`config.mk`:
```
export PLATFORM = asap7
export DESIGN_NAME = addsub_arbiter
export DESIGN_NICKNAME = d
export VERILOG_FILES = /design/src/rtl/addsub_arbiter.sv
export SDC_FILE = /design/constraint.sdc
export NUM_CORES = 1
export LEC_CHECK = 0
export ABC_CLOCK_PERIOD_IN_PS = 670
export BUFFER_PORTS_ARGS = -buffer_cell BUFx2_ASAP7_75t_R
export CAP_MARGIN = 20
export CORE_MARGIN = 1
export CORE_UTILIZATION = 30
export CORNER = TC
export CTS_CLUSTER_SIZE = 28
export DETAILED_ROUTE_END_ITERATION = 8
export REMOVE_ABC_BUFFERS = 1
export SYNTH_ARGS = -nofsm -noshare
export SYNTH_HDL_FRONTEND = slang
export SYNTH_SLANG_ARGS = --single-unit
```
`constraint.sdc`:
```
# times in ps, capacitances in fF
create_clock -name clk -period 670 [get_ports clk]
set_input_delay 67 -clock clk [delete_from_list [all_inputs] [get_ports clk]]
set_output_delay 67 -clock clk [all_outputs]
set_load 3 [all_outputs]
```
`src/rtl/addsub_arbiter.sv`:
```
// Round-robin arbiter in front of a shared add/subtract unit.
// One operation in flight at a time: IDLE grants, EXEC computes, RESP holds the result until taken.
module addsub_arbiter #(
  parameter int DATA_WIDTH = 8,
  parameter int NUM_REQ    = 3
) (
  input  logic                          clk,
  input  logic                          rst,
  input  logic [NUM_REQ-1:0]            req_valid,
  output logic [NUM_REQ-1:0]            req_ready,
  input  logic [NUM_REQ-1:0]            req_op,
  input  logic [NUM_REQ*DATA_WIDTH-1:0] req_a,
  input  logic [NUM_REQ*DATA_WIDTH-1:0] req_b,
  output logic                          rsp_valid,
  input  logic                          rsp_ready,
  output logic [$clog2(NUM_REQ)-1:0]    rsp_id,
  output logic [DATA_WIDTH:0]           rsp_data,
  output logic                          busy
);

  localparam int ID_W = $clog2(NUM_REQ);

  // Handshake: a transfer happens on a rising edge where valid and ready are both high.
  typedef enum logic [1:0] {IDLE, EXEC, RESP} state_t;

  state_t                state;
  state_t                state_next;
  logic [ID_W-1:0]       last_grant;
  logic [ID_W-1:0]       grant;
  logic                  grant_any;
  logic [ID_W-1:0]       idx;
  logic                  op_q;
  logic [DATA_WIDTH-1:0] a_q;
  logic [DATA_WIDTH-1:0] b_q;
  logic [DATA_WIDTH-1:0] a_arr [NUM_REQ];
  logic [DATA_WIDTH-1:0] b_arr [NUM_REQ];

  for (genvar i = 0; i < NUM_REQ; i++) begin : g_unpack
    assign a_arr[i] = req_a[i*DATA_WIDTH +: DATA_WIDTH];
    assign b_arr[i] = req_b[i*DATA_WIDTH +: DATA_WIDTH];
  end

  // Walk upward from the requester after last_grant, wrapping at NUM_REQ-1.
  always_comb begin
    grant     = '0;
    grant_any = 1'b0;
    idx       = last_grant;
    for (int k = 0; k < NUM_REQ; k++) begin
      if (idx == ID_W'(NUM_REQ - 1)) idx = '0;
      else                           idx = idx + 1'b1;
      if (!grant_any && req_valid[idx]) begin
        grant_any = 1'b1;
        grant     = idx;
      end
    end
  end

  always_ff @(posedge clk) begin
    if (rst) state <= IDLE;
    else     state <= state_next;
  end

  always_comb begin
    state_next = state;
    case (state)
      IDLE:    if (grant_any) state_next = EXEC;
      EXEC:    state_next = RESP;
      RESP:    if (rsp_ready) state_next = IDLE;
      default: state_next = IDLE;
    endcase
  end

  always_comb begin
    req_ready = '0;
    if (state == IDLE && !rst && grant_any) req_ready[grant] = 1'b1;
    rsp_valid = (state == RESP);
    busy      = (state != IDLE);
  end

  always_ff @(posedge clk) begin
    if (rst) begin
      last_grant <= ID_W'(NUM_REQ - 1);
      rsp_id     <= '0;
      rsp_data   <= '0;
      op_q       <= 1'b0;
      a_q        <= '0;
      b_q        <= '0;
    end else begin
      case (state)
        IDLE: begin
          if (grant_any) begin
            last_grant <= grant;
            rsp_id     <= grant;
            op_q       <= req_op[grant];
            a_q        <= a_arr[grant];
            b_q        <= b_arr[grant];
          end
        end
        EXEC: begin
          // Bit DATA_WIDTH is the carry for add and the borrow for sub.
          if (op_q) rsp_data <= {1'b0, a_q} - {1'b0, b_q};
          else      rsp_data <= {1'b0, a_q} + {1'b0, b_q};
        end
        default: ;
      endcase
    end
  end

endmodule

```
# Word-level counts from Yosys, hierarchy flattened
# Index checks and enable logic that the tools add are counted.
totals:
  reg_bits: 32
  latch_bits: 0
  mem_bits_rw: 0
  mem_bits_ro: 0
  n_memories: 0
classes:
  addsub: 5
  mul: 0
  div: 0
  order_cmp: 6
  eq_ne: 7
  n_shift: 0
  mux: 30
  bitwise: 1
  reduce_logical: 12
op_table:
  columns: ["operator", "count"]
  rows:
  - ["8-bit binary-select mux with 2-bit select", 2]
  - ["8-bit 2-to-1 mux", 4]
  - ["2-bit 2-to-1 mux", 8]
  - ["2-bit by 3-bit < comparator with 1-bit output (second input constant)", 4]
  - ["8-bit by 8-bit adder with 9-bit output", 1]
  - ["9-bit 2-to-1 mux", 1]
  - ["8-bit by 8-bit subtractor with 9-bit output", 1]
  - ["1-bit binary-select mux with 2-bit select", 4]
  - ["2-bit == test (second input constant)", 4]
  - ["1-bit 2-to-1 mux", 8]
  - ["2-bit by 1-bit adder with 2-bit output (second input constant)", 3]
  - ["2-bit one-hot mux with 3 select lines", 1]
  - ["1-bit logical AND", 5]
  - ["2-bit AND reduction", 2]
  - ["3-bit >= comparator (second input constant)", 1]
  - ["1-bit logical NOT", 3]
  - ["3-bit 2-to-1 mux", 1]
  - ["2-bit NOT with 3-bit output", 1]
  - ["1-bit demux with 2-bit select", 1]
  - ["2-bit by 1-bit == test with 1-bit output (second input constant)", 1]
  - ["2-bit by 1-bit >= comparator with 1-bit output (second input constant)", 1]
  - ["2-bit logical NOT", 1]
  - ["2-bit by 1-bit != test with 1-bit output (second input constant)", 1]
  - ["2-bit != test (second input constant)", 1]
  - ["2-bit nonzero test", 1]

# Longest topological paths before layout
# Gate-level depths: netlist of the first run.
logic_depth:
  depth_word: 16
  ltp_mapped: 11
  ltp_nobuf: 11

# Worst setup path before layout of the first run
# OpenSTA, ideal clock, no wires.
synth_timing:
  kind: "reg-to-reg"
  from: "register b_q[0]"
  to: "register rsp_data[7]"
  t_arrival_ps: 367.5
  required_time_ps: 649.9
  setup_slack_ps: 282.4
  path_stages_with_launch: 12
  path_buffers: 0
  cell_sequence: "DFFHQNx1 -> INVx1 -> AND2x2 -> XNOR2x2 -> FAx1 -> FAx1 -> INVx1 -> OA33x2 -> OA211x2 -> OAI22x1 -> AND3x1 -> OA31x2"
synth_via:
  elab_chain_len: 2
synth_lines:
  columns: ["item", "line", "text"]
  rows:
  - ["start: declaration", "34", "logic [DATA_WIDTH-1:0] b_q;"]
  - ["start signal: assignment", "96", "b_q <= b_arr[grant];"]
  - ["8-bit by 8-bit adder with 9-bit output / 8-bit by 8-bit subtractor with 9-bit output (equally long branches)", "102, 101", null]
  - ["9-bit 2-to-1 mux *", "101", "if (op_q) rsp_data <= {1'b0, a_q} - {1'b0, b_q};"]
  - ["end signal: assignment", "101", null]
  - ["end signal: assignment", "102", "else rsp_data <= {1'b0, a_q} + {1'b0, b_q};"]
  - ["end: declaration", "17", "output logic [DATA_WIDTH:0] rsp_data,"]
# Every way passes the cells marked *; elsewhere a longest branch is shown, timed or not.
# A chain may end at the register's enable or synchronous reset.

# Final worst setup path of the first run
layout_timing:
  from: "register b_q[0]"
  to: "register rsp_data[6]"
# Same word-level chain as after synthesis.

==> metrics.cfg, run 1 <==
[sta]
timing.final.setup_violations = 0
finalCritPeriodShare = 0.611
timing_max_transition_violations_final = 0
fin_crit_ps = 409
relSlewSlack = 0.509
rsz0062_at_grt = false
max_clock_freq_mhz = 2440
setup_total_negative_slack_ps = 0
clock-skew-final_ps = 5.14
worst_pin_slew_ps = 157
hold_viol = 0

[yosys]
yosys_warnings = 1
synthAdderAreaFrac = 0.0307
synthCells = 280
synth_compound_area_frac = 0.300
synth_seq_cells = 31
simple_logic_cell_fraction_of_the_synthesized_area = 0.276
largest_family_of_logic_cells_by_synthesized_area = compound AO/OA/AOI/OAI gates
yosys.cell_types.count = 31
synth_xor_area_frac = 0.0494
mappedNetlistArea_sq_um = 32.7
syn-mean-instance-area_sq_um = 0.117
ys_seq_area_frac = 0.276

[power_and_ir_drop]
power.static_leakage_uw = 0.0331
power.density_cell_area_nw_per_um2 = 5660
power.ir.vdd_worst_mv = 1.68

[drt]
drtPass1Iterations = 4
route.vias.total = 2497
initialDrtViolationCount = 54
routed_wl_um = 648
ant_nets = 0
drc = 0
viasPerCell = 5.90
wire_length_per_cell_um = 1.53

[cts]
post-cts-setup-buffers = 0
clkSlewWorstSetupHoldPaths_ps = 29
cts-buffers-inserted = 5
tritoncts = done
cts_root_buf = BUFx2_ASAP7_75t_R
cts_htree_levels = 2
cts.repair.resized = 0
cts_buffer_depth = 2
cts_hold_buf = 0
worst_skew_pair_later_pin_latency_ps = 51
clock_sinks = 31

[final_layout]
num_antenna_cells = 0
layout.nets = 406
final_layout_size_suffix_gt1_frac = 0.527
stdcell_area_sq_um = 39.9
post-route-util = 0.375
area.growth.synth_to_final_pct = 21.9

[min_path]
worst_hold_path_type = in -> reg

[critical_path]
worst_path_most_repeated_cell = FAx1_ASAP7_75t_R
crit_buf_inv = 2
delay_of_the_slowest_cell_on_the_worst_path_ps = 72
timing.critical_path.fanout_max = 6
setup.reg_to_reg.worst_slack_ps = 261
timing.critical_path.max_delay_family = adder cells
critical_path.slowest_cell = DFFHQNx1_ASAP7_75t_R
worstSetupStartpointType = flop
worstSetupEndpointType = flop
setup.worst_path.class = reg -> reg
path_cells = INVx1, AND2x2, XNOR2x2, FAx1, FAx1, INVx1, FAx1, MAJx2, MAJx2, XNOR2x1, OA211x2
critical_path_arrival_ps = 454
critical_path_required_ps = 715

[global_route]
first_pass_grt_wire_length_um = 1060
largest_net_degree_at_the_start_of_global_routing = 40
globalRouteOverflowTotal = 0
track_usage = 0.0525
grt_pass1_vias = 2548

[flow_run]
cap_violations = 0

[placed_design]
post_dp_cell_area_sq_um = 39.2
place_hpwl_um = 511
gp_congestion = 0.551
portBuffers = 72

[floorplanning]
initial_core_util = 0.308
floorplan.core_area_sq_um = 106
placement_rows = 38
floorplan.die.width_um = 12.4
fp.dieH_um = 12.4
io_pins = 73
die_area_sq_um = 155

[run_status]
status = finished, final reports clean

[cell families after synthesis]
family                   Yosys count
flip-flops                        31
adder cells (fa/ha/maj)            6
AND/OR/NAND/NOR                   98
buffers and inverters             40
AO/OA/AOI/OAI                     95
XOR/XNOR                          10
[metal layers]
layer / share of wire / GRT usage / wire (um)
M2: 0.40 / 0.108 / 262
M6: 0 / 0 / 0
M3: 0.47 / 0.105 / 303
M5: 0.046 / 0.0215 / 30
M7: 0 / 0 / 0
M4: 0.080 / 0.0224 / 52
[layout by cell type (no fill, tap or decap), types with 4 or more instances in the layout]
cell,instances
NAND2x1_ASAP7_75t_R,23
AO21x1_ASAP7_75t_R,49
AND3x1_ASAP7_75t_R,4
NOR2x1_ASAP7_75t_R,7
OA211x2_ASAP7_75t_R,28
OR2x2_ASAP7_75t_R,7
BUFx2_ASAP7_75t_R,79
OR3x1_ASAP7_75t_R,5
AOI21x1_ASAP7_75t_R,5
INVx1_ASAP7_75t_R,25
DFFHQNx1_ASAP7_75t_R,31
NOR3x1_ASAP7_75t_R,4
XNOR2x2_ASAP7_75t_R,6
AND2x2_ASAP7_75t_R,43
OA21x2_ASAP7_75t_R,6
[metrics by stage]
step	instances	power, uW	hold slack, ps	setup slack (ps)
after global routing	423	235	25.7	250
after detailed placement	415	195	75.9	268
after CTS	423	228	26.9	260
final	423	226	27.4	261
after global placement	415	194	75.5	274
after floorplan	266	176	61.7	276
[synth_stat cells (all sizes together)]
master | count | area (sq um)
AO21 | 49 | 4.29
AND2 | 44 | 3.91
DFFHQN | 31 | 9.04
OA211 | 28 | 3.27
INV | 26 | 1.15
NAND2 | 23 | 2.01
BUF | 14 | 1.09
NOR2 | 7 | 0.612
OR2 | 7 | 0.612
XNOR2 | 7 | 1.14
OA21 | 6 | 0.612
AOI21 | 5 | 0.583
OR3 | 5 | 0.437
AND3 | 4 | 0.350
NOR3 | 4 | 0.642
AND4 | 3 | 0.335
FA | 3 | 0.612
MAJ | 3 | 0.394
XOR2 | 3 | 0.481
OAI21 | 2 | 0.233
AND5 | 1 | 0.117
AO221 | 1 | 0.146
AOI211 | 1 | 0.175
OA31 | 1 | 0.219
OA33 | 1 | 0.146
OAI22 | 1 | 0.146
[power by group]
| part | switching, uW | internal, uW |
|---|---|---|
| Sequential | 8.36 | 66.7 |
| Clock | 18.0 | 16.7 |
| Combinational | 54.1 | 62.2 |
[registers in the layout, indices dropped and copies added, names as in the netlist]
signal,cells
rsp_data,9
op_q,1
rsp_id,2
last_grant,1
state,2
b_q,8
a_q,8
[final cells by class]
class / instances / area, sq um
clock buffer: 8 / 0.714
fill: 561 / 66.5
tap: 76 / 2.22
timing repair buffer: 73 / 5.34
sequential: 31 / 9.04
multi-input combinational: 209 / 21.5
inverter: 26 / 1.15
[worst paths after layout]
path,startpoint,endpoint,cells past startpoint
worst max-delay path,b_q[0],rsp_data[6],11
worst min-delay path,rst,state[1],2
worst max register to register,b_q[0],rsp_data[6],11
worst min register to register,rsp_data[3],rsp_data[3],2
Power figures use the tool's default switching activity.
==> run 2, diff against run 1 <==
--- a/config.mk
+++ b/config.mk
@@ -5,7 +5,7 @@
 export SDC_FILE = /design/constraint.sdc
 export NUM_CORES = 1
 export LEC_CHECK = 0
-export ABC_CLOCK_PERIOD_IN_PS = 670
+export ABC_CLOCK_PERIOD_IN_PS = 340
 export BUFFER_PORTS_ARGS = -buffer_cell BUFx2_ASAP7_75t_R
 export CAP_MARGIN = 20
 export CORE_MARGIN = 1
==> constraint.sdc (replaced) <==
# times in ps, capacitances in fF
create_clock -name clk -period 340 [get_ports clk]
set_input_delay 34 -clock clk [delete_from_list [all_inputs] [get_ports clk]]
set_output_delay 34 -clock clk [all_outputs]
set_load 3 [all_outputs]
==> run 2 against run 1 <==
  * The run now ends with setup timing unresolved
  * Worst setup slack got worse by 300 ps
  * Clock skew is 0.32 ps lower
  * Routed wire length grew 2.8%
  * Via count up 2.9%
  * Register-to-register slack got worse by 300 ps
  * Total power increased by 100%
  * Fmax rose by 9.3%
  * Final area up 4.2%
  * Non-clock buffer count up 19
  * Sequential power increased by 93%
  * Critical path type unchanged
  * Largest power group unchanged
==> metrics.cfg, run 2 (synthesis gave the netlist of run 1 again) <==
[sta]
hold_viol = 0
final_critical_path_setup_slack_ps = -34.3
clock-skew-final_ps = 4.82
timing.final.setup_violations = 5
finalCritPeriodShare = 1.10
worst_pin_slew_ps = 133
rsz0062_at_grt = true
relSlewSlack = 0.584
fin_crit_ps = 374
timing_max_transition_violations_final = 0
max_clock_freq_mhz = 2670

[run_status]
failed_checks = setup timing
status = finished, violations left

[drt]
routed_wl_um = 666
drtPass1Iterations = 4
drc = 0
ant_nets = 0
initialDrtViolationCount = 62
wire_length_per_cell_um = 1.50
route.vias.total = 2570
viasPerCell = 5.80

[cts]
cts-buffers-inserted = 5
clkSlewWorstSetupHoldPaths_ps = 32
tritoncts = done
cts.repair.resized = 0
cts_htree_levels = 2
worst_skew_pair_later_pin_latency_ps = 52
cts_root_buf = BUFx2_ASAP7_75t_R
cts_buffer_depth = 2
clock_sinks = 31

[global_route]
track_usage = 0.0538
first_pass_grt_wire_length_um = 1080
globalRouteOverflowTotal = 0
largest_net_degree_at_the_start_of_global_routing = 39
grt_pass1_vias = 2677

[final_layout]
largest_register_ff_count = 9
final_common_cell = BUFx2_ASAP7_75t_R
layout_common_cells = BUFx2_ASAP7_75t_R, AO21x1_ASAP7_75t_R, AND2x2_ASAP7_75t_R
largest_registers = rsp_data: 9 flops, a_q: 8 flops, b_q: 8 flops
top_register_by_number_of_flip_flops = rsp_data
stdcell_area_sq_um = 41.6
final_layout_size_suffix_gt1_frac = 0.550
num_antenna_cells = 0
layout.nets = 426
post-route-util = 0.391
fillCellCount = 591
seqCellArea_sq_um = 9.04
area.growth.synth_to_final_pct = 27.0
multi_input_comb_area_sq_um = 21.6

[critical_path]
reg2regPathDepth = 11
critical_path_required_ps = 389
worst_path_most_repeated_cell = FAx1_ASAP7_75t_R
critical_path.reg2reg.startpoint = b_q[0]
timing.critical_path.fanout_max = 3
capture_point_of_the_worst_reg_to_reg_path = rsp_data[6]
setup.reg_to_reg.worst_slack_ps = -34
worstSetupStartpointType = flop
setup.worst_path.class = reg -> reg
worstSetupEndpointType = flop
critical_path_arrival_ps = 423
path_cells = INVx1, AND2x2, XNOR2x2, FAx1, FAx1, INVx1, FAx1, MAJx2, MAJx2, XNOR2x1, OA211x2
delay_of_the_slowest_cell_on_the_worst_path_ps = 58
critical_path.slowest_cell = DFFHQNx1_ASAP7_75t_R

[floorplanning]
initial_core_util = 0.308
fp.dieH_um = 12.4
floorplan.die.width_um = 12.4
floorplan.core_area_sq_um = 106
io_pins = 73
die_area_sq_um = 155
placement_rows = 38

[placed_design]
portBuffers = 72
post_dp_cell_area_sq_um = 40.7
gp_congestion = 0.540
place_hpwl_um = 531

[min_path]
worst_hold_path_type = in -> reg
hold_depth = 3
hold_path_startpoint = rst
hold_end = state[1]

[power_and_ir_drop]
power.density_cell_area_nw_per_um2 = 10900
power.static_leakage_uw = 0.0353
power.ir.vdd_worst_mv = 2.95

[flow_run]
cap_violations = 0

==> run 2: cell types whose count changed in the layout (fill, tap and decap cells not counted) <==
cell	before	now
BUFx2_ASAP7_75t_R	79	81
BUFx6f_ASAP7_75t_R	0	1
BUFx3_ASAP7_75t_R	1	16
AOI21x1_ASAP7_75t_R	5	6
BUFx10_ASAP7_75t_R	1	0
INVx3_ASAP7_75t_R	0	2
==> run 2: how the worst max path moves through the flow <==
stage	depth (start not counted)	slack, ps	endpoint	start
after floorplan	11	-48	rsp_data[7]	b_q[0]
after global placement	11	-26	rsp_data[6]	b_q[0]
after detailed placement	11	-30	rsp_data[6]	b_q[0]
after CTS	11	-36	rsp_data[6]	b_q[0]
after global routing	11	-45	rsp_data[6]	b_q[0]
final	11	-34	rsp_data[6]	b_q[0]
==> run 2: what timing repair did <==
action	4_1_cts	5_1_grt
setup endpoints to repair	5	7
hold buffers	2	1
gates cloned	0	1
endpoints found under the hold margin	1	1
setup buffers	0	0
pin swaps	6	2
==> run 2: area by class of cell <==
cell class,instances,area share
Sequential cell,31,0.217
Clock buffer,6,0.0105
Inverter,26,0.0277
Timing Repair Buffer,92,0.169
Multi-Input combinational cell,210,0.519
Tap cell,76,0.0533
Clock inverter,2,0.00351
==> run 2: per-stage QoR <==
step | std cells | setup slack, ps | hold WS [ps] | setup TNS (ps) | total power (uW)
after floorplan | 266 | -47.6 | 28.7 | -267 | 347
after global placement | 431 | -26.4 | 53.2 | -120 | 397
after detailed placement | 431 | -30.3 | 53.6 | -136 | 399
after CTS | 441 | -36.4 | 1.09 | -167 | 455
after global routing | 443 | -45.5 | 3.81 | -210 | 471
final | 443 | -34.3 | 6.49 | -159 | 452
==> run 2: report_power, final <==
part	leakage (uW)	internal, uW	switching [uW]
sequential	0.00701	131	13.8
clock	0.000563	20.2	38.7
combinational	0.0278	135	113
==> run 2: layer usage <==
layer  routed length (um)  GRT usage  up-vias
M1                      -          -     1122
M2                    273      0.108     1298
M3                    300      0.108      106
M4                     52     0.0232       44
M5                     39     0.0245        0
M6                      0          0        0
M7                      0          0        -
==> run 2: critical path: cells and delay by family, from the launching register on <==
kind / cells / cell delay (ps)
xor+xnor: 2 / 59
flops: 1 / 58
compound gates: 1 / 31
buf+inv: 2 / 39
fa+ha+maj: 5 / 161
simple gates: 1 / 21
==> run 3, diff against run 2 <==
--- a/config.mk
+++ b/config.mk
@@ -6,7 +6,7 @@
 export NUM_CORES = 1
 export LEC_CHECK = 0
 export ABC_CLOCK_PERIOD_IN_PS = 340
-export BUFFER_PORTS_ARGS = -buffer_cell BUFx2_ASAP7_75t_R
+export BUFFER_PORTS_ARGS = -buffer_cell BUFx4_ASAP7_75t_R
 export CAP_MARGIN = 20
 export CORE_MARGIN = 1
 export CORE_UTILIZATION = 30
==> run 3 against run 2 <==
  * The run still ends with setup timing unresolved
  * Non-clock buffer count is 3 lower
  * Cell count is 0.68% lower
  * Critical path depth stayed put
  * Clock power is 24% higher
  * Total power is 5.5% higher
  * Clock skew hardly changed
  * Sequential power hardly changed
  * Clock-buffer cell count is 1 higher
  * Fmax hardly changed
  * Hold slack better by 1.2 ps
  * Register-to-register slack hardly changed
  * Critical endpoint unchanged
==> metrics.cfg, run 3 (synthesis gave the netlist of run 1 again) <==
[drt]
drtPass1Iterations = 3
m3_length_um = 305
routed_wl_um = 672
route.vias.total = 2595
detail_route.wirelength.m2_um = 278
wl_m4_um = 54
ant_nets = 0
drc = 0
highest-signal-layer = M5
viasPerCell = 5.90
wire_length_per_cell_um = 1.53
initialDrtViolationCount = 76

[sta]
timing_max_transition_violations_final = 0
relSlewSlack = 0.519
hold_viol = 0
max_clock_freq_mhz = 2670
rsz0062_at_grt = true
finalCritPeriodShare = 1.10
fin_crit_ps = 374
timing.final.setup_violations = 5
clock-skew-final_ps = 4.81
final_critical_path_setup_slack_ps = -34.0
worst_pin_slew_ps = 154
setup_total_negative_slack_ps = -148

[cts]
cts_root_buf = BUFx2_ASAP7_75t_R
cts_buffer_depth = 2
clkSlewWorstSetupHoldPaths_ps = 34
clock_sinks = 31
tritoncts = done
worst_skew_pair_later_pin_latency_ps = 52
cts_htree_levels = 2
post-cts-setup-buffers = 0
cts-buffers-inserted = 5

[critical_path]
critical_path.slowest_cell = DFFHQNx1_ASAP7_75t_R
worst_path_most_repeated_cell = FAx1_ASAP7_75t_R
critical_path_arrival_ps = 423
timing.critical_path.fanout_max = 3
delay_of_the_slowest_cell_on_the_worst_path_ps = 58
path_cells = INVx1, AND2x2, XNOR2x2, FAx1, FAx1, INVx1, FAx1, MAJx2, MAJx2, XNOR2x1, OA211x2
worstSetupEndpointType = flop
setup.worst_path.class = reg -> reg
worstSetupStartpointType = flop
critical_path_required_ps = 389

[floorplanning]
die_area_sq_um = 155
io_pins = 73
floorplan.core_area_sq_um = 106
floorplan.die.width_um = 12.4
fp.dieH_um = 12.4
placement_rows = 38
initial_core_util = 0.308

[global_route]
grt_pass1_vias = 2676
first_pass_grt_wire_length_um = 1110
track_usage = 0.0547
globalRouteOverflowTotal = 0
largest_net_degree_at_the_start_of_global_routing = 39

[final_layout]
largest_register_ff_count = 9
layout.nets = 423
final_layout_size_suffix_gt1_frac = 0.549
largest_registers = rsp_data: 9 flops, a_q: 8 flops, b_q: 8 flops
num_antenna_cells = 0
area.growth.synth_to_final_pct = 33.3
seqCellArea_sq_um = 9.04
post-route-util = 0.410
final_common_cell = BUFx4_ASAP7_75t_R
multi_input_comb_area_sq_um = 21.6
layout_common_cells = BUFx4_ASAP7_75t_R, AO21x1_ASAP7_75t_R, AND2x2_ASAP7_75t_R
top_register_by_number_of_flip_flops = rsp_data
fillCellCount = 568

[placed_design]
placement.setup.worst_slack_ps = -30.8
portBuffers = 72
place_hpwl_um = 523
gp_congestion = 0.534

[power_and_ir_drop]
power.ir.vdd_worst_mv = 3.51
power.density_cell_area_nw_per_um2 = 10900
power.static_leakage_uw = 0.0395

[min_path]
worst_hold_path_type = in -> reg

[run_status]
status = finished, violations left
failed_checks = setup timing

[flow_run]
cap_violations = 0

-- run 3: layout make-up --
class,count,area share
Clock buffer,7,0.0157
Clock inverter,1,0.00167
Inverter,26,0.0264
Multi-Input combinational cell,210,0.495
Sequential cell,31,0.207
Tap cell,76,0.0508
Timing Repair Buffer,89,0.203
-- run 3: timing repair --
action / in CTS / in global routing
endpoints found under the hold margin: 1 / 0
pin swaps: 2 / 2
gates cloned: 0 / 1
gates resized for setup: 0 / 1
setup endpoints to repair: 5 / 8
hold buffers: 1 / 0
-- run 3: final timing paths --
check	cells after the start	to	slack, ps	start
max	11	rsp_data[6]	-34	b_q[0]
min	3	state[1]	8	rsp_ready
max reg2reg	11	rsp_data[6]	-34	b_q[0]
min reg2reg	2	rsp_data[2]	75	rsp_data[2]
-- run 3: critical path: cells and delay by family, from the launching register on --
family	cells	cell delay, ps
xor+xnor	2	59
fa+ha+maj	5	160
flops	1	58
buf+inv	2	39
compound gates	1	31
simple gates	1	21
-- run 3: metrics by stage --
stage               cell area [sq um]  total power (uW)  hold WS (ps)  cells
floorplan                        31.7               347          28.7    266
global placement                 42.7               408          55.5    430
detailed placement               42.7               410          56.3    430
CTS                              43.5               479          6.96    439
global route                     43.6               496          5.17    440
finish                           43.6               477          7.72    440
-- run 3: where the power goes --
group | internal (uW) | switching (uW)
clock | 33.7 | 39.3
combinational | 146 | 113
sequential | 131 | 13.9
total | 311 | 166
-- run 3: per-layer routing --
metal | vias up | track usage
M7 | - | 0
M6 | 0 | 0
M1 | 1117 | -
M3 | 112 | 0.105
M4 | 42 | 0.0232
M5 | 0 | 0.0231
M2 | 1324 | 0.117
